`src/rtl/rgb_to_ycbcr_if.sv`:
```
// AXI4-Stream video bus carrying one pixel per beat with SOF on tuser and EOL on tlast.
interface axi4_stream_if #(
  parameter int unsigned DATA_WIDTH = 32,
  parameter int unsigned ID_WIDTH   = 4,
  parameter int unsigned DEST_WIDTH = 4
) ();
  logic                    tvalid;
  logic                    tready;
  logic [DATA_WIDTH-1:0]   tdata;
  logic [DATA_WIDTH/8-1:0] tstrb;
  logic [DATA_WIDTH/8-1:0] tkeep;
  logic                    tlast;
  logic                    tuser;
  logic [ID_WIDTH-1:0]     tid;
  logic [DEST_WIDTH-1:0]   tdest;

  modport master (output tvalid, tdata, tstrb, tkeep, tlast, tuser, tid, tdest, input tready);
  modport slave  (input tvalid, tdata, tstrb, tkeep, tlast, tuser, tid, tdest, output tready);
endinterface

```
`src/rtl/rgb_to_ycbcr.sv`:
```
// Three-stage back-pressurable RGB to full-range BT.601 YCbCr converter (multiply, sum, clamp).
// Sidebands ride along with each beat; bubbles collapse through the per-stage ready chain.
module rgb_to_ycbcr #(
  parameter int unsigned PX_WIDTH    = 10,
  parameter int unsigned FRACT_WIDTH = 10,
  parameter int unsigned ID_WIDTH    = 4,
  parameter int unsigned DEST_WIDTH  = 4
) (
  input  logic          clk_i,
  input  logic          rst_i,
  axi4_stream_if.slave  video_i,
  axi4_stream_if.master video_o
);

  localparam int unsigned TDATA_WIDTH = ((PX_WIDTH * 3 + 7) / 8) * 8;
  localparam int unsigned KEEP_WIDTH  = TDATA_WIDTH / 8;
  localparam int unsigned PROD_W      = PX_WIDTH + FRACT_WIDTH + 2;
  localparam int unsigned SUM_W       = PX_WIDTH + FRACT_WIDTH + 4;

  // Coefficients given in millionths, rounded half away from zero to FRACT_WIDTH bits.
  function automatic int coef(input longint k_ppm);
    longint num;
    num = k_ppm * (longint'(1) << FRACT_WIDTH);
    if (num >= 0) return int'((num + 500000) / 1000000);
    return -int'((-num + 500000) / 1000000);
  endfunction

  localparam logic signed [PROD_W-1:0] K_YR = PROD_W'(coef(299000));
  localparam logic signed [PROD_W-1:0] K_YG = PROD_W'(coef(587000));
  localparam logic signed [PROD_W-1:0] K_YB = PROD_W'(coef(114000));
  localparam logic signed [PROD_W-1:0] K_BR = PROD_W'(coef(-168736));
  localparam logic signed [PROD_W-1:0] K_BG = PROD_W'(coef(-331264));
  localparam logic signed [PROD_W-1:0] K_BB = PROD_W'(coef(500000));
  localparam logic signed [PROD_W-1:0] K_RR = PROD_W'(coef(500000));
  localparam logic signed [PROD_W-1:0] K_RG = PROD_W'(coef(-418688));
  localparam logic signed [PROD_W-1:0] K_RB = PROD_W'(coef(-81312));

  localparam logic signed [SUM_W-1:0] C_RND   = SUM_W'(longint'(1) << (FRACT_WIDTH - 1));
  localparam logic signed [SUM_W-1:0] C_OFS   = SUM_W'((longint'(1) << (PX_WIDTH - 1 + FRACT_WIDTH))
                                                       + (longint'(1) << (FRACT_WIDTH - 1)));
  localparam logic signed [SUM_W-1:0] C_PXMAX = SUM_W'((longint'(1) << PX_WIDTH) - 1);

  typedef struct packed {
    logic                  tlast;
    logic                  tuser;
    logic [KEEP_WIDTH-1:0] tstrb;
    logic [KEEP_WIDTH-1:0] tkeep;
    logic [ID_WIDTH-1:0]   tid;
    logic [DEST_WIDTH-1:0] tdest;
  } side_t;

  function automatic logic signed [PROD_W-1:0] mul(input logic [PX_WIDTH-1:0] c,
                                                   input logic signed [PROD_W-1:0] k);
    logic signed [PROD_W-1:0] cx;
    cx = $signed(PROD_W'(c));
    return cx * k;
  endfunction

  function automatic logic signed [SUM_W-1:0] sum3(input logic signed [PROD_W-1:0] a,
                                                   input logic signed [PROD_W-1:0] b,
                                                   input logic signed [PROD_W-1:0] c,
                                                   input logic signed [SUM_W-1:0]  ofs);
    return SUM_W'(a) + SUM_W'(b) + SUM_W'(c) + ofs;
  endfunction

  function automatic logic [PX_WIDTH-1:0] clamp(input logic signed [SUM_W-1:0] s);
    logic signed [SUM_W-1:0] q;
    q = s >>> FRACT_WIDTH;
    if (q < 0)       return '0;
    if (q > C_PXMAX) return '1;
    return q[PX_WIDTH-1:0];
  endfunction

  logic                     w_rdy1, w_rdy2, w_rdy3;
  logic [PX_WIDTH-1:0]      w_r, w_g, w_b;
  side_t                    w_sb_in;

  logic                     r_v1, r_v2, r_v3;
  logic signed [PROD_W-1:0] r_p [9];
  logic signed [SUM_W-1:0]  r_sy, r_scb, r_scr;
  side_t                    r_sb1, r_sb2, r_sb3;
  logic [TDATA_WIDTH-1:0]   r_tdata;

  // A stage may load when it is empty or its successor is loading.
  assign w_rdy3 = video_o.tready || !r_v3;
  assign w_rdy2 = w_rdy3 || !r_v2;
  assign w_rdy1 = w_rdy2 || !r_v1;
  assign video_i.tready = w_rdy1 && !rst_i;

  assign w_r = video_i.tdata[3*PX_WIDTH-1 -: PX_WIDTH];
  assign w_b = video_i.tdata[2*PX_WIDTH-1 -: PX_WIDTH];
  assign w_g = video_i.tdata[PX_WIDTH-1 -: PX_WIDTH];
  assign w_sb_in = '{tlast: video_i.tlast, tuser: video_i.tuser, tstrb: video_i.tstrb,
                     tkeep: video_i.tkeep, tid: video_i.tid, tdest: video_i.tdest};

  if (TDATA_WIDTH > 3 * PX_WIDTH) begin : g_pad
    logic w_unused_pad;
    assign w_unused_pad = ^video_i.tdata[TDATA_WIDTH-1:3*PX_WIDTH];
  end

  // S1: nine products
  always_ff @(posedge clk_i) begin
    if (rst_i) begin
      r_v1  <= 1'b0;
      r_sb1 <= '0;
      for (int i = 0; i < 9; i++) r_p[i] <= '0;
    end else if (w_rdy1) begin
      r_v1   <= video_i.tvalid;
      r_sb1  <= w_sb_in;
      r_p[0] <= mul(w_r, K_YR);
      r_p[1] <= mul(w_g, K_YG);
      r_p[2] <= mul(w_b, K_YB);
      r_p[3] <= mul(w_r, K_BR);
      r_p[4] <= mul(w_g, K_BG);
      r_p[5] <= mul(w_b, K_BB);
      r_p[6] <= mul(w_r, K_RR);
      r_p[7] <= mul(w_g, K_RG);
      r_p[8] <= mul(w_b, K_RB);
    end
  end

  // S2: rounded sums, chroma offset to mid-scale
  always_ff @(posedge clk_i) begin
    if (rst_i) begin
      r_v2  <= 1'b0;
      r_sb2 <= '0;
      r_sy  <= '0;
      r_scb <= '0;
      r_scr <= '0;
    end else if (w_rdy2) begin
      r_v2  <= r_v1;
      r_sb2 <= r_sb1;
      r_sy  <= sum3(r_p[0], r_p[1], r_p[2], C_RND);
      r_scb <= sum3(r_p[3], r_p[4], r_p[5], C_OFS);
      r_scr <= sum3(r_p[6], r_p[7], r_p[8], C_OFS);
    end
  end

  // S3: scale, clamp and drive the output bus
  always_ff @(posedge clk_i) begin
    if (rst_i) begin
      r_v3    <= 1'b0;
      r_sb3   <= '0;
      r_tdata <= '0;
    end else if (w_rdy3) begin
      r_v3    <= r_v2;
      r_sb3   <= r_sb2;
      r_tdata <= TDATA_WIDTH'({clamp(r_sy), clamp(r_scb), clamp(r_scr)});
    end
  end

  assign video_o.tvalid = r_v3;
  assign video_o.tdata  = r_tdata;
  assign video_o.tlast  = r_sb3.tlast;
  assign video_o.tuser  = r_sb3.tuser;
  assign video_o.tstrb  = r_sb3.tstrb;
  assign video_o.tkeep  = r_sb3.tkeep;
  assign video_o.tid    = r_sb3.tid;
  assign video_o.tdest  = r_sb3.tdest;

endmodule
```
`src/flat_wrapper.sv`:
```
// flat-port wrapper written by rule: the top's interface ports become plain ports
module rgb_to_ycbcr_flat 
#(
  parameter int unsigned PX_WIDTH    = 10,
  parameter int unsigned FRACT_WIDTH = 10,
  parameter int unsigned ID_WIDTH    = 4,
  parameter int unsigned DEST_WIDTH  = 4
)
  (clk_i, rst_i, video_i_tvalid, video_i_tdata, video_i_tstrb, video_i_tkeep, video_i_tlast, video_i_tuser, video_i_tid, video_i_tdest, video_i_tready, video_o_tvalid, video_o_tdata, video_o_tstrb, video_o_tkeep, video_o_tlast, video_o_tuser, video_o_tid, video_o_tdest, video_o_tready);
  axi4_stream_if #(.ID_WIDTH(ID_WIDTH), .DEST_WIDTH(DEST_WIDTH)) video_i_i ();
  axi4_stream_if #(.ID_WIDTH(ID_WIDTH), .DEST_WIDTH(DEST_WIDTH)) video_o_i ();
  input  logic clk_i;
  input  logic rst_i;
  input wire logic [$bits(video_i_i.tvalid)-1:0] video_i_tvalid;
  input wire logic [$bits(video_i_i.tdata)-1:0] video_i_tdata;
  input wire logic [$bits(video_i_i.tstrb)-1:0] video_i_tstrb;
  input wire logic [$bits(video_i_i.tkeep)-1:0] video_i_tkeep;
  input wire logic [$bits(video_i_i.tlast)-1:0] video_i_tlast;
  input wire logic [$bits(video_i_i.tuser)-1:0] video_i_tuser;
  input wire logic [$bits(video_i_i.tid)-1:0] video_i_tid;
  input wire logic [$bits(video_i_i.tdest)-1:0] video_i_tdest;
  output wire logic [$bits(video_i_i.tready)-1:0] video_i_tready;
  output wire logic [$bits(video_o_i.tvalid)-1:0] video_o_tvalid;
  output wire logic [$bits(video_o_i.tdata)-1:0] video_o_tdata;
  output wire logic [$bits(video_o_i.tstrb)-1:0] video_o_tstrb;
  output wire logic [$bits(video_o_i.tkeep)-1:0] video_o_tkeep;
  output wire logic [$bits(video_o_i.tlast)-1:0] video_o_tlast;
  output wire logic [$bits(video_o_i.tuser)-1:0] video_o_tuser;
  output wire logic [$bits(video_o_i.tid)-1:0] video_o_tid;
  output wire logic [$bits(video_o_i.tdest)-1:0] video_o_tdest;
  input wire logic [$bits(video_o_i.tready)-1:0] video_o_tready;
  assign video_i_i.tvalid = video_i_tvalid;
  assign video_i_i.tdata = video_i_tdata;
  assign video_i_i.tstrb = video_i_tstrb;
  assign video_i_i.tkeep = video_i_tkeep;
  assign video_i_i.tlast = video_i_tlast;
  assign video_i_i.tuser = video_i_tuser;
  assign video_i_i.tid = video_i_tid;
  assign video_i_i.tdest = video_i_tdest;
  assign video_i_tready = video_i_i.tready;
  assign video_o_tvalid = video_o_i.tvalid;
  assign video_o_tdata = video_o_i.tdata;
  assign video_o_tstrb = video_o_i.tstrb;
  assign video_o_tkeep = video_o_i.tkeep;
  assign video_o_tlast = video_o_i.tlast;
  assign video_o_tuser = video_o_i.tuser;
  assign video_o_tid = video_o_i.tid;
  assign video_o_tdest = video_o_i.tdest;
  assign video_o_i.tready = video_o_tready;
  rgb_to_ycbcr #(.PX_WIDTH(PX_WIDTH), .FRACT_WIDTH(FRACT_WIDTH), .ID_WIDTH(ID_WIDTH), .DEST_WIDTH(DEST_WIDTH)) u_core (.clk_i(clk_i), .rst_i(rst_i), .video_i(video_i_i), .video_o(video_o_i));
endmodule
```
`config.mk`:
```
export PLATFORM = ihp-sg13g2
export DESIGN_NAME = rgb_to_ycbcr_flat
export DESIGN_NICKNAME = d
export VERILOG_FILES = /design/src/rtl/rgb_to_ycbcr_if.sv /design/src/rtl/rgb_to_ycbcr.sv /design/src/flat_wrapper.sv
export SDC_FILE = /design/constraint.sdc
export NUM_CORES = 1
export LEC_CHECK = 0
export BUFFER_PORTS_ARGS = -buffer_cell sg13g2_buf_2
export CORE_MARGIN = 22
export CORE_UTILIZATION = 30
export DETAILED_ROUTE_END_ITERATION = 8
export GPL_TIMING_DRIVEN = 0
export SLEW_MARGIN = 15
export SYNTH_ARGS = -nofsm -noshare
export SYNTH_HDL_FRONTEND = slang
export SYNTH_SLANG_ARGS = --single-unit
```
`constraint.sdc`:
```
create_clock -name clk_i -period 5.4 [get_ports clk_i]
set_input_delay 0.54 -clock clk_i [delete_from_list [all_inputs] [get_ports clk_i]]
set_output_delay 0.54 -clock clk_i [all_outputs]
set_load 0.03 [all_outputs]
```
==> flow_metrics.tcl, run 1 <==
set metrics [dict create \
    fin_skew_ns 0.00576 \
    cts_buffers 42 \
    syn_area_per_cell_sq_um 12.2 \
    diodes 0 \
    ant_nets 0 \
    nets 4865 \
    synth_most_common_cell "nand2_1" \
    drv_fanout 0 \
    required_ns 5.53 \
    die_h_um 456 \
    grt_usage_pct 8.54 \
    p_leak_nw 7150 \
    clk_latency_ns 0.27 \
    slew_headroom_pct 83.4 \
    cts-htree-levels 3 \
    crit_type "input port to register" \
    p_per_area_nw_per_um2 161 \
    ys_types 40 \
    io_pins 106 \
    dp_slack_ns 1.17 \
    clockBufferDepth 3 \
    critPathCaptureType "register" \
    drtIter0Drc 2135 \
    start_kind "input port" \
    wl_metal2_mm 66.2 \
    cts_hold_buf 0 \
    routed_via_density 6.37 \
    cts-root-buf "buf_16" \
    vias 30700 \
    grt_pass1_wl_mm 210 \
    num_rows 108 \
    overflow 0 \
    tightest_slew_ns 0.415 \
    coreArea_sq_um 168000 \
    synth_commonest_cells "437 x nand2_1, 428 x nor2_1, 408 x xnor2_1, 402 x o21ai_1, 349 x a21oi_1" \
    cts_tree "built" \
    synth-seq-area-share_pct 25.3 \
    ys_seq_elements 263 \
    wirelength_mm 142 \
    yosysTopAreaCell "dfrbpq_1" \
    final_layout_size_suffix_gt1_share_pct 6.56 \
    hold_viol_final 0 \
    fin_tns_setup_ns 0 \
    synth_area_leaders "dfrbpq_1 25%, xnor2_1 12%, o21ai_1 7.1%, nand2_1 6.2%, a21oi_1 6.2%" \
    post-synth-top-area-fraction_pct 25.3 \
    yosys_warnings 1 \
    worst_slack_ns 1.30 \
    netlist_area_sq_um 51000 \
    maxCapViolCount 0 \
    wl_metal4_mm 11.5 \
    die_w_um 456 \
    start_util_pct 30.3 \
    io_buffer_count 75 \
    timing.final.crit_share_pct 75.9 \
    first_global_vias 29400 \
    finalSetupViolCount 0 \
    area_growth_pct 12.9 \
    die_area_sq_um 208000 \
    taps 0 \
    clkTransAtPathRegs_ns 0.02 \
    drcViolationCount 0 \
    fmax_ghz 0.244 \
    fin_util_pct 34.2 \
    grt_max_degree 9 \
    wl_metal3_mm 63.3 \
    run_status "completed" \
    finalCriticalPeriod_ns 4.10 \
    syn_inst 4186 \
    hold_class "register to register" \
    cts-resized-gates 0 \
    cts.sink_count 263 \
    post_drt_wl_per_cell_um 29.4 \
    arrival_ns 4.23 \
    antenna_found_initial 1 \
    irDropWorstVdd_mv 5.32 \
    crit_fanout 8 \
    dr.pass1.iters 5 \
    postCtsSetupRepairBufs 0 \
    maxSlewViolCount 0 \
    ys.flop_type "dfrbpq_1" \
    p_total_mw 9.28 \
    place.gp.congestion 0.550 \
    hpwl_mm 118 \
    rsz0062_at_grt "false" \
]
-- report_power, final --
| part | internal (mW) | total, mW | switching [mW] |
|---|---|---|---|
| combinational | 1.60 | 4.04 | 2.44 |
| sequential | 3.16 | 3.29 | 0.128 |
| clock | 1.32 | 1.96 | 0.632 |
-- flip-flops by register name, indices dropped and copies added, names as in the netlist --
signal,count
u_core.video_o.tdest,4
u_core.r_v1,1
u_core.video_o.tuser,1
u_core.video_o.tvalid,1
u_core.r_sb1,18
u_core.r_v2,1
u_core.r_scr,13
u_core.r_sy,11
u_core.r_p,139
u_core.video_o.tdata,30
u_core.video_o.tkeep,4
u_core.video_o.tlast,1
u_core.r_sb2,18
u_core.r_scb,13
u_core.video_o.tid,4
u_core.video_o.tstrb,4
-- final cells by class --
| class | count | area [sq um] |
|---|---|---|
| inverters | 204 | 1110 |
| repair buffers | 318 | 2440 |
| flip-flops and latches | 263 | 12900 |
| multi-input cells | 3212 | 32400 |
| plain buffers | 505 | 4630 |
| fillers | 11300 | 111000 |
| clock buffers | 49 | 2220 |
| tie cells | 265 | 1920 |
| clock inverters | 1 | 5.44 |
-- metrics by stage --
step | hold slack, ns | cell area, sq um | std cells
3_3_place_gp | 0.283 | 53600 | 4524
4_1_cts | 0.295 | 57600 | 4817
2_1_floorplan | 0.270 | 52900 | 4449
3_5_place_dp | 0.289 | 55400 | 4767
6_report | 0.291 | 57600 | 4817
5_1_grt | 0.301 | 57600 | 4817
-- final timing paths --
| kind | start | to | slack, ns | cells past startpoint |
|---|---|---|---|---|
| hold reg to reg | u_core.video_o.tid[1] | u_core.video_o.tid[1] | 0.29 | 2 |
| setup / recovery | video_i_tdata[4] | u_core.r_p[0][40] | 1.30 | 21 |
| setup reg to reg | u_core.r_p[0][1] | u_core.r_scr[22] | 2.66 | 18 |
| hold / removal | u_core.video_o.tid[1] | u_core.video_o.tid[1] | 0.29 | 2 |
-- routing by layer --
layer | up-vias | share of wire [%] | track usage [%]
Metal3 | 1433 | 45 | 13.8
Metal4 | 66 | 8.1 | 0.576
Metal2 | 14100 | 47 | 20.3
Metal1 | 15100 | - | -
Metal5 | - | 0.56 | 0.102
-- critical path: stages --
cell and delay (ns):
buf_2 0.07, buf_8 0.07, buf_1 0.24, buf_8 0.15, buf_1 0.19, buf_4 0.17
buf_1 0.20, buf_2 0.16, buf_1 0.20, buf_2 0.15, buf_1 0.25, buf_2 0.16
buf_1 0.28, a21oi_1 0.14, nand2b_1 0.18, xor2_1 0.14, xnor2_1 0.15, nor4_1 0.24
a22oi_1 0.12, xor2_1 0.31, o21ai_1 0.11
-- cells in the final DEF (no fill, tap or decap), types with 14 or more instances in the layout --
master    instances
nand2b_1         79
tiehi           263
buf_1           578
o21ai_1         402
a22oi_1         200
and3_1           18
buf_2           172
nand3b_1         18
nand3_1          91
buf_4            47
a21oi_1         349
buf_8            25
nor2_1          428
a221oi_1         72
dfrbpq_1        263
mux2_1           47
buf_16           50
nor4_1           20
nor3_1          127
and2_1           91
nor2b_1          74
inv_1           203
nand2_1         437
nand4_1          22
xor2_1          129
or3_1            14
or2_1            75
a21o_1           83
xnor2_1         408
-- cells by family (layout without fill, tap and decap cells) --
logic type                after synthesis  in the layout  synth area share [%]
other                                   2            265                0.0284
AOI/OAI and AO/OA                    1110           1110                  21.8
buffers and inverters                 709           1077                  11.3
and+or+nand+nor                      1518           1518                  24.7
DFF                                   263            263                  25.3
muxes                                  47             47                  1.67
xor gates and xnor gates              537            537                  15.3
Power figures use the tool's default switching activity.
==> inputs of run 2 (changes only) <==
==> constraint.sdc (replaced) <==
create_clock -name clk_i -period 3.7 [get_ports clk_i]
set_input_delay 0.37 -clock clk_i [delete_from_list [all_inputs] [get_ports clk_i]]
set_output_delay 0.37 -clock clk_i [all_outputs]
set_load 0.03 [all_outputs]
==> run 2 against run 1 <==
Net effect: global-route usage about the same; sequential share of layout area about the same; sequential power increased by 46%; design area increased by 0.14%; worst setup slack got worse by 1.2 ns; hold slack about the same; clock skew increased by 0.00073 ns; non-clock buffer count increased by 6; first-iteration DRC count increased by 3.1%.
==> flow_metrics.tcl, run 2 (synthesis results as in run 1) <==
set metrics [dict create \
    run_status "completed" \
    final_common_cell "buf_1" \
    place.gp.congestion 0.550 \
    cp_slowest_stage_delay_ns 0.30 \
    fin_skew_ns 0.00649 \
    power.internal_mw 8.88 \
    critPathCaptureType "register" \
    die_w_um 456 \
    comb_power_share_pct 43.5 \
    power_frac_seq_pct 35.4 \
    routed_via_density 6.37 \
    first_global_vias 29400 \
    die_area_sq_um 208000 \
    largest_register_ffs 139 \
    hpwl_mm 118 \
    final_cell_mix "570 x buf_1, 437 x nand2_1, 428 x nor2_1" \
    cts-root-buf "buf_16" \
    p_clk_share_pct 21.1 \
    worst_slack_ns 0.133 \
    io_pins 106 \
    drv_fanout 0 \
    drtIter0Drc 2201 \
    grt_usage_pct 8.54 \
    vias 30700 \
    post_drt_wl_per_cell_um 29.4 \
    overflow 0 \
    final_layout_size_suffix_gt1_share_pct 6.84 \
    cts_tree "built" \
    start_util_pct 30.3 \
    cts-htree-levels 3 \
    ant_nets 0 \
    finalSetupViolCount 0 \
    sw_frac_of_total_pct 34.4 \
    dp_slack_ns -0.358 \
    cts.sink_count 263 \
    num_rows 108 \
    clockBufferDepth 3 \
    clk_latency_ns 0.27 \
    p_sw_mw 4.66 \
    nets 4871 \
    grt_max_degree 9 \
    path_common_cell "buf_2" \
    regMostFlops "u_core.r_p" \
    critPathSlowestCell "xor2_1" \
    start_kind "input port" \
    crit_fanout 8 \
    taps 0 \
    area_growth_pct 13.1 \
    clkTransAtPathRegs_ns 0.02 \
    required_ns 3.83 \
    finalCriticalPeriod_ns 3.57 \
    irDropWorstVdd_mv 7.74 \
    dr.pass1.iters 5 \
    rsz0062_at_grt "false" \
    wirelength_mm 142 \
    p_total_mw 13.5 \
    cts_buffers 42 \
    maxSlewViolCount 0 \
    crit_type "input port to register" \
    p_leak_nw 7140 \
    antenna_found_initial 1 \
    drcViolationCount 0 \
    arrival_ns 3.70 \
    hold_class "register to register" \
    io_buffer_count 75 \
    die_h_um 456 \
    r2r_cells 18 \
    hold_path_depth 2 \
    crit_chain "buf_2, buf_8, buf_1, buf_4, buf_1, buf_4, buf_2, buf_2, buf_2, nand2_1, o21ai_1, buf_1, nand2_1, a21o_1, a221oi_1, buf_2, o21ai_1, nor4_2, a21o_2, a22oi_1, xor2_1, o21ai_1" \
    timing.final.crit_share_pct 96.4 \
    maxCapViolCount 0 \
    p_per_area_nw_per_um2 235 \
    diodes 0 \
    coreArea_sq_um 168000 \
    fmax_ghz 0.280 \
    slew_headroom_pct 82.3 \
    hold_viol_final 0 \
    grt_pass1_wl_mm 210 \
    tightest_slew_ns 0.444 \
]
==> run 2: worst paths after layout <==
kind | slack [ns] | startpoint | to
setup / recovery | 0.13 | video_i_tdata[7] | u_core.r_p[0][40]
hold / removal | 0.29 | u_core.video_o.tid[1] | u_core.video_o.tid[1]
setup reg to reg | 0.98 | u_core.r_p[0][1] | u_core.r_scr[22]
hold reg to reg | 0.29 | u_core.video_o.tid[1] | u_core.video_o.tid[1]
==> run 2: what timing repair did <==
| action | 4_1_cts | 5_1_grt |
|---|---|---|
| setup buffers | 2 | 4 |
| resized for setup | 1 | 10 |
| gates cloned | 0 | 0 |
| pin swaps | 0 | 3 |
| hold buffers | 0 | 0 |
| setup endpoints to repair | 1 | 15 |
==> run 2: layer usage <==
layer	track usage, %	routed length [um]	up-vias
Metal5	0.102	928	-
Metal4	0.580	11900	78
Metal3	13.8	63300	1493
Metal2	20.3	65500	14000
Metal1	-	-	15100
==> run 2: layout make-up <==
type	count	area, sq um
multi-input cells	3212	32400
fillers	11300	111000
repair buffers	324	2520
clock buffers	49	2220
inverters	204	1110
clock inverters	1	5.44
flip-flops and latches	263	12900
tie cells	265	1920
plain buffers	505	4630
==> run 2: critical path: cells and delay by family <==
kind	cells	cell delay, ns
XOR/XNOR	1	0.30
buffers and inverters	11	1.75
AO/OA/AOI/OAI	7	0.94
AND/OR/NAND/NOR	3	0.33
==> run 2: stage by stage <==
step                      util [%]  TNS, ns  area, sq um  std cells  hold WS [ns]
after floorplan                  -        0        52900       4449         0.270
after global placement        31.9        0        53600       4524         0.283
after detailed placement      32.9    -2.26        55400       4767         0.289
after CTS                     34.2        0        57600       4819         0.258
after global routing          34.3        0        57700       4823         0.267
final                         34.3        0        57700       4823         0.291
==> run 2: power by group through the flow <==
| stage | sequential [mW] | combinational [mW] | clock, mW |
|---|---|---|---|
| global route | 4.84 | 6.49 | 2.97 |
| floorplan | 4.82 | 4.29 | 0 |
| detailed placement | 4.83 | 5.80 | 0 |
| finish | 4.80 | 5.90 | 2.85 |
| CTS | 4.80 | 5.84 | 2.86 |
| global placement | 4.82 | 5.63 | 0 |
==> inputs of run 3 (changes only) <==
--- a/config.mk
+++ b/config.mk
@@ -10,6 +10,7 @@
 export CORE_UTILIZATION = 30
 export DETAILED_ROUTE_END_ITERATION = 8
 export GPL_TIMING_DRIVEN = 0
+export PLACE_DENSITY = 0.55
 export SLEW_MARGIN = 15
 export SYNTH_ARGS = -nofsm -noshare
 export SYNTH_HDL_FRONTEND = slang
==> run 3 against run 2 <==
Net effect: critical path depth fell by 2; largest cell class unchanged; core utilization about the same; worst setup slack improved by 0.053 ns; critical path type unchanged; clock-buffer cell count stayed put; clock power about the same; register-to-register slack improved by 0.04 ns; power is 0.24% lower; critical endpoint unchanged.
==> flow_metrics.tcl, run 3 (synthesis results as in run 1) <==
set metrics [dict create \
    r2r_end "u_core.r_p[1][27]" \
    grt_max_degree 9 \
    ant_nets 0 \
    run_status "completed" \
    final_area_sq_um 57700 \
    wirelength_mm 148 \
    cts-root-buf "buf_16" \
    drcViolationCount 0 \
    arrival_ns 3.65 \
    fmax_ghz 0.285 \
    irDropWorstVdd_mv 11.0 \
    grt_pass1_wl_mm 216 \
    antenna_found_initial 0 \
    worstHoldStart "u_core.video_o.tdest[2]" \
    taps 0 \
    hold_viol_final 0 \
    clkTransAtPathRegs_ns 0.02 \
    tightest_slew_ns 0.415 \
    overflow 0 \
    hpwl_mm 124 \
    final_layout_size_suffix_gt1_share_pct 6.82 \
    cts_tree "built" \
    hold-worst-slack_ns 0.291 \
    hold_path_end "u_core.video_o.tdest[2]" \
    largest_register_ffs 139 \
    final_cell_count_no_fill 4822 \
    crit_type "input port to register" \
    dpl-instance-area_sq_um 55400 \
    required_ns 3.84 \
    cts_hold_buf 0 \
    p_leak_nw 7130 \
    vias 30600 \
    maxCapViolCount 0 \
    place.gp.congestion 0.530 \
    p_per_area_nw_per_um2 234 \
    critPathCaptureType "register" \
    finalSetupViolCount 0 \
    start_util_pct 30.3 \
    routed_via_density 6.34 \
    cts.sink_count 263 \
    dr.pass1.iters 5 \
    drv_fanout 0 \
    diodes 0 \
    grt_usage_pct 8.92 \
    post_drt_wl_per_cell_um 30.7 \
    r2r_start "u_core.video_o.tvalid" \
    area_growth_pct 13.0 \
    finalCriticalPeriod_ns 3.51 \
    fin_tns_setup_ns 0 \
    final_common_cell "buf_1" \
    slew_headroom_pct 83.4 \
    die_area_sq_um 208000 \
    fin_util_pct 34.3 \
    start_kind "input port" \
    dp_slack_ns -0.425 \
    timing.final.crit_share_pct 95.0 \
    worst_slack_ns 0.186 \
    drtIter0Drc 2159 \
    r2r_setup_slack_ns 1.02 \
    nets 4870 \
    crit_fanout 8 \
    hold_path_depth 2 \
    num_rows 108 \
    first_global_vias 29300 \
    dp.cells 4767 \
    coreArea_sq_um 168000 \
    io_buffer_count 75 \
    io_pins 106 \
    r2r_cells 13 \
    cts-htree-levels 3 \
    clk_latency_ns 0.27 \
    cts_buffers 42 \
    clockBufferDepth 3 \
    regMostFlops "u_core.r_p" \
    die_w_um 456 \
    fin_skew_ns 0.00791 \
    p_total_mw 13.5 \
    maxSlewViolCount 0 \
    final_cell_mix "570 x buf_1, 437 x nand2_1, 428 x nor2_1" \
    hold_class "register to register" \
    die_h_um 456 \
]
-- run 3: changes by cell type in the layout (fill, tap and decap cells not counted) --
cell,before,now
buf_2,184,183
-- run 3: metal layers --
metal / vias to the layer above / wire, um / share of wire [%] / global-route usage, %
Metal1: 15100 / - / - / -
Metal2: 14200 / 70200 / 47 / 21.3
Metal5: - / 737 / 0.50 / 0.0811
Metal3: 1189 / 66700 / 45 / 14.6
Metal4: 59 / 10200 / 6.9 / 0.416
-- run 3: worst max-delay path by stage --
stage | start | endpoint | slack [ns] | depth (start not counted)
after floorplan | video_i_tdata[2] | u_core.r_p[3][40] | 1.17 | 21
after global placement | video_i_tdata[1] | u_core.r_p[0][40] | 0.47 | 16
after detailed placement | video_i_tdata[4] | u_core.r_p[0][40] | -0.42 | 23
after CTS | video_i_tdata[7] | u_core.r_p[0][40] | 0.02 | 22
after global routing | video_i_tdata[1] | u_core.r_p[0][40] | -0.001 | 20
final | video_i_tdata[1] | u_core.r_p[0][40] | 0.19 | 20
-- run 3: critical path: stages --
cell and delay (ns):
buf_8 0.06, buf_4 0.09, buf_1 0.20, buf_2 0.17
buf_1 0.22, buf_2 0.18, buf_1 0.22, buf_2 0.16
buf_1 0.20, o21ai_1 0.14, a221oi_1 0.28, xnor2_1 0.25
a221oi_1 0.09, buf_2 0.13, o21ai_1 0.19, nor4_2 0.09
a21o_2 0.15, a22oi_1 0.09, xor2_1 0.28, o21ai_1 0.09
-- run 3: final cells by class --
| type | instances | area [sq um] |
|---|---|---|
| flip-flops and latches | 263 | 12900 |
| plain buffers | 505 | 4630 |
| fillers | 11400 | 111000 |
| tie cells | 265 | 1920 |
| inverters | 204 | 1110 |
| multi-input cells | 3212 | 32400 |
| repair buffers | 323 | 2510 |
| clock buffers | 49 | 2220 |
| clock inverters | 1 | 5.44 |
-- run 3: report_power, final --
group,internal [mW],switching (mW)
sequential,4.61,0.180
clock,1.93,0.934
combinational,2.35,3.51
-- run 3: what timing repair did --
item                       in CTS  in global routing
setup buffers                   1                  4
pin swaps                       1                  2
gates resized for setup         1                 10
setup endpoints to repair       2                 14
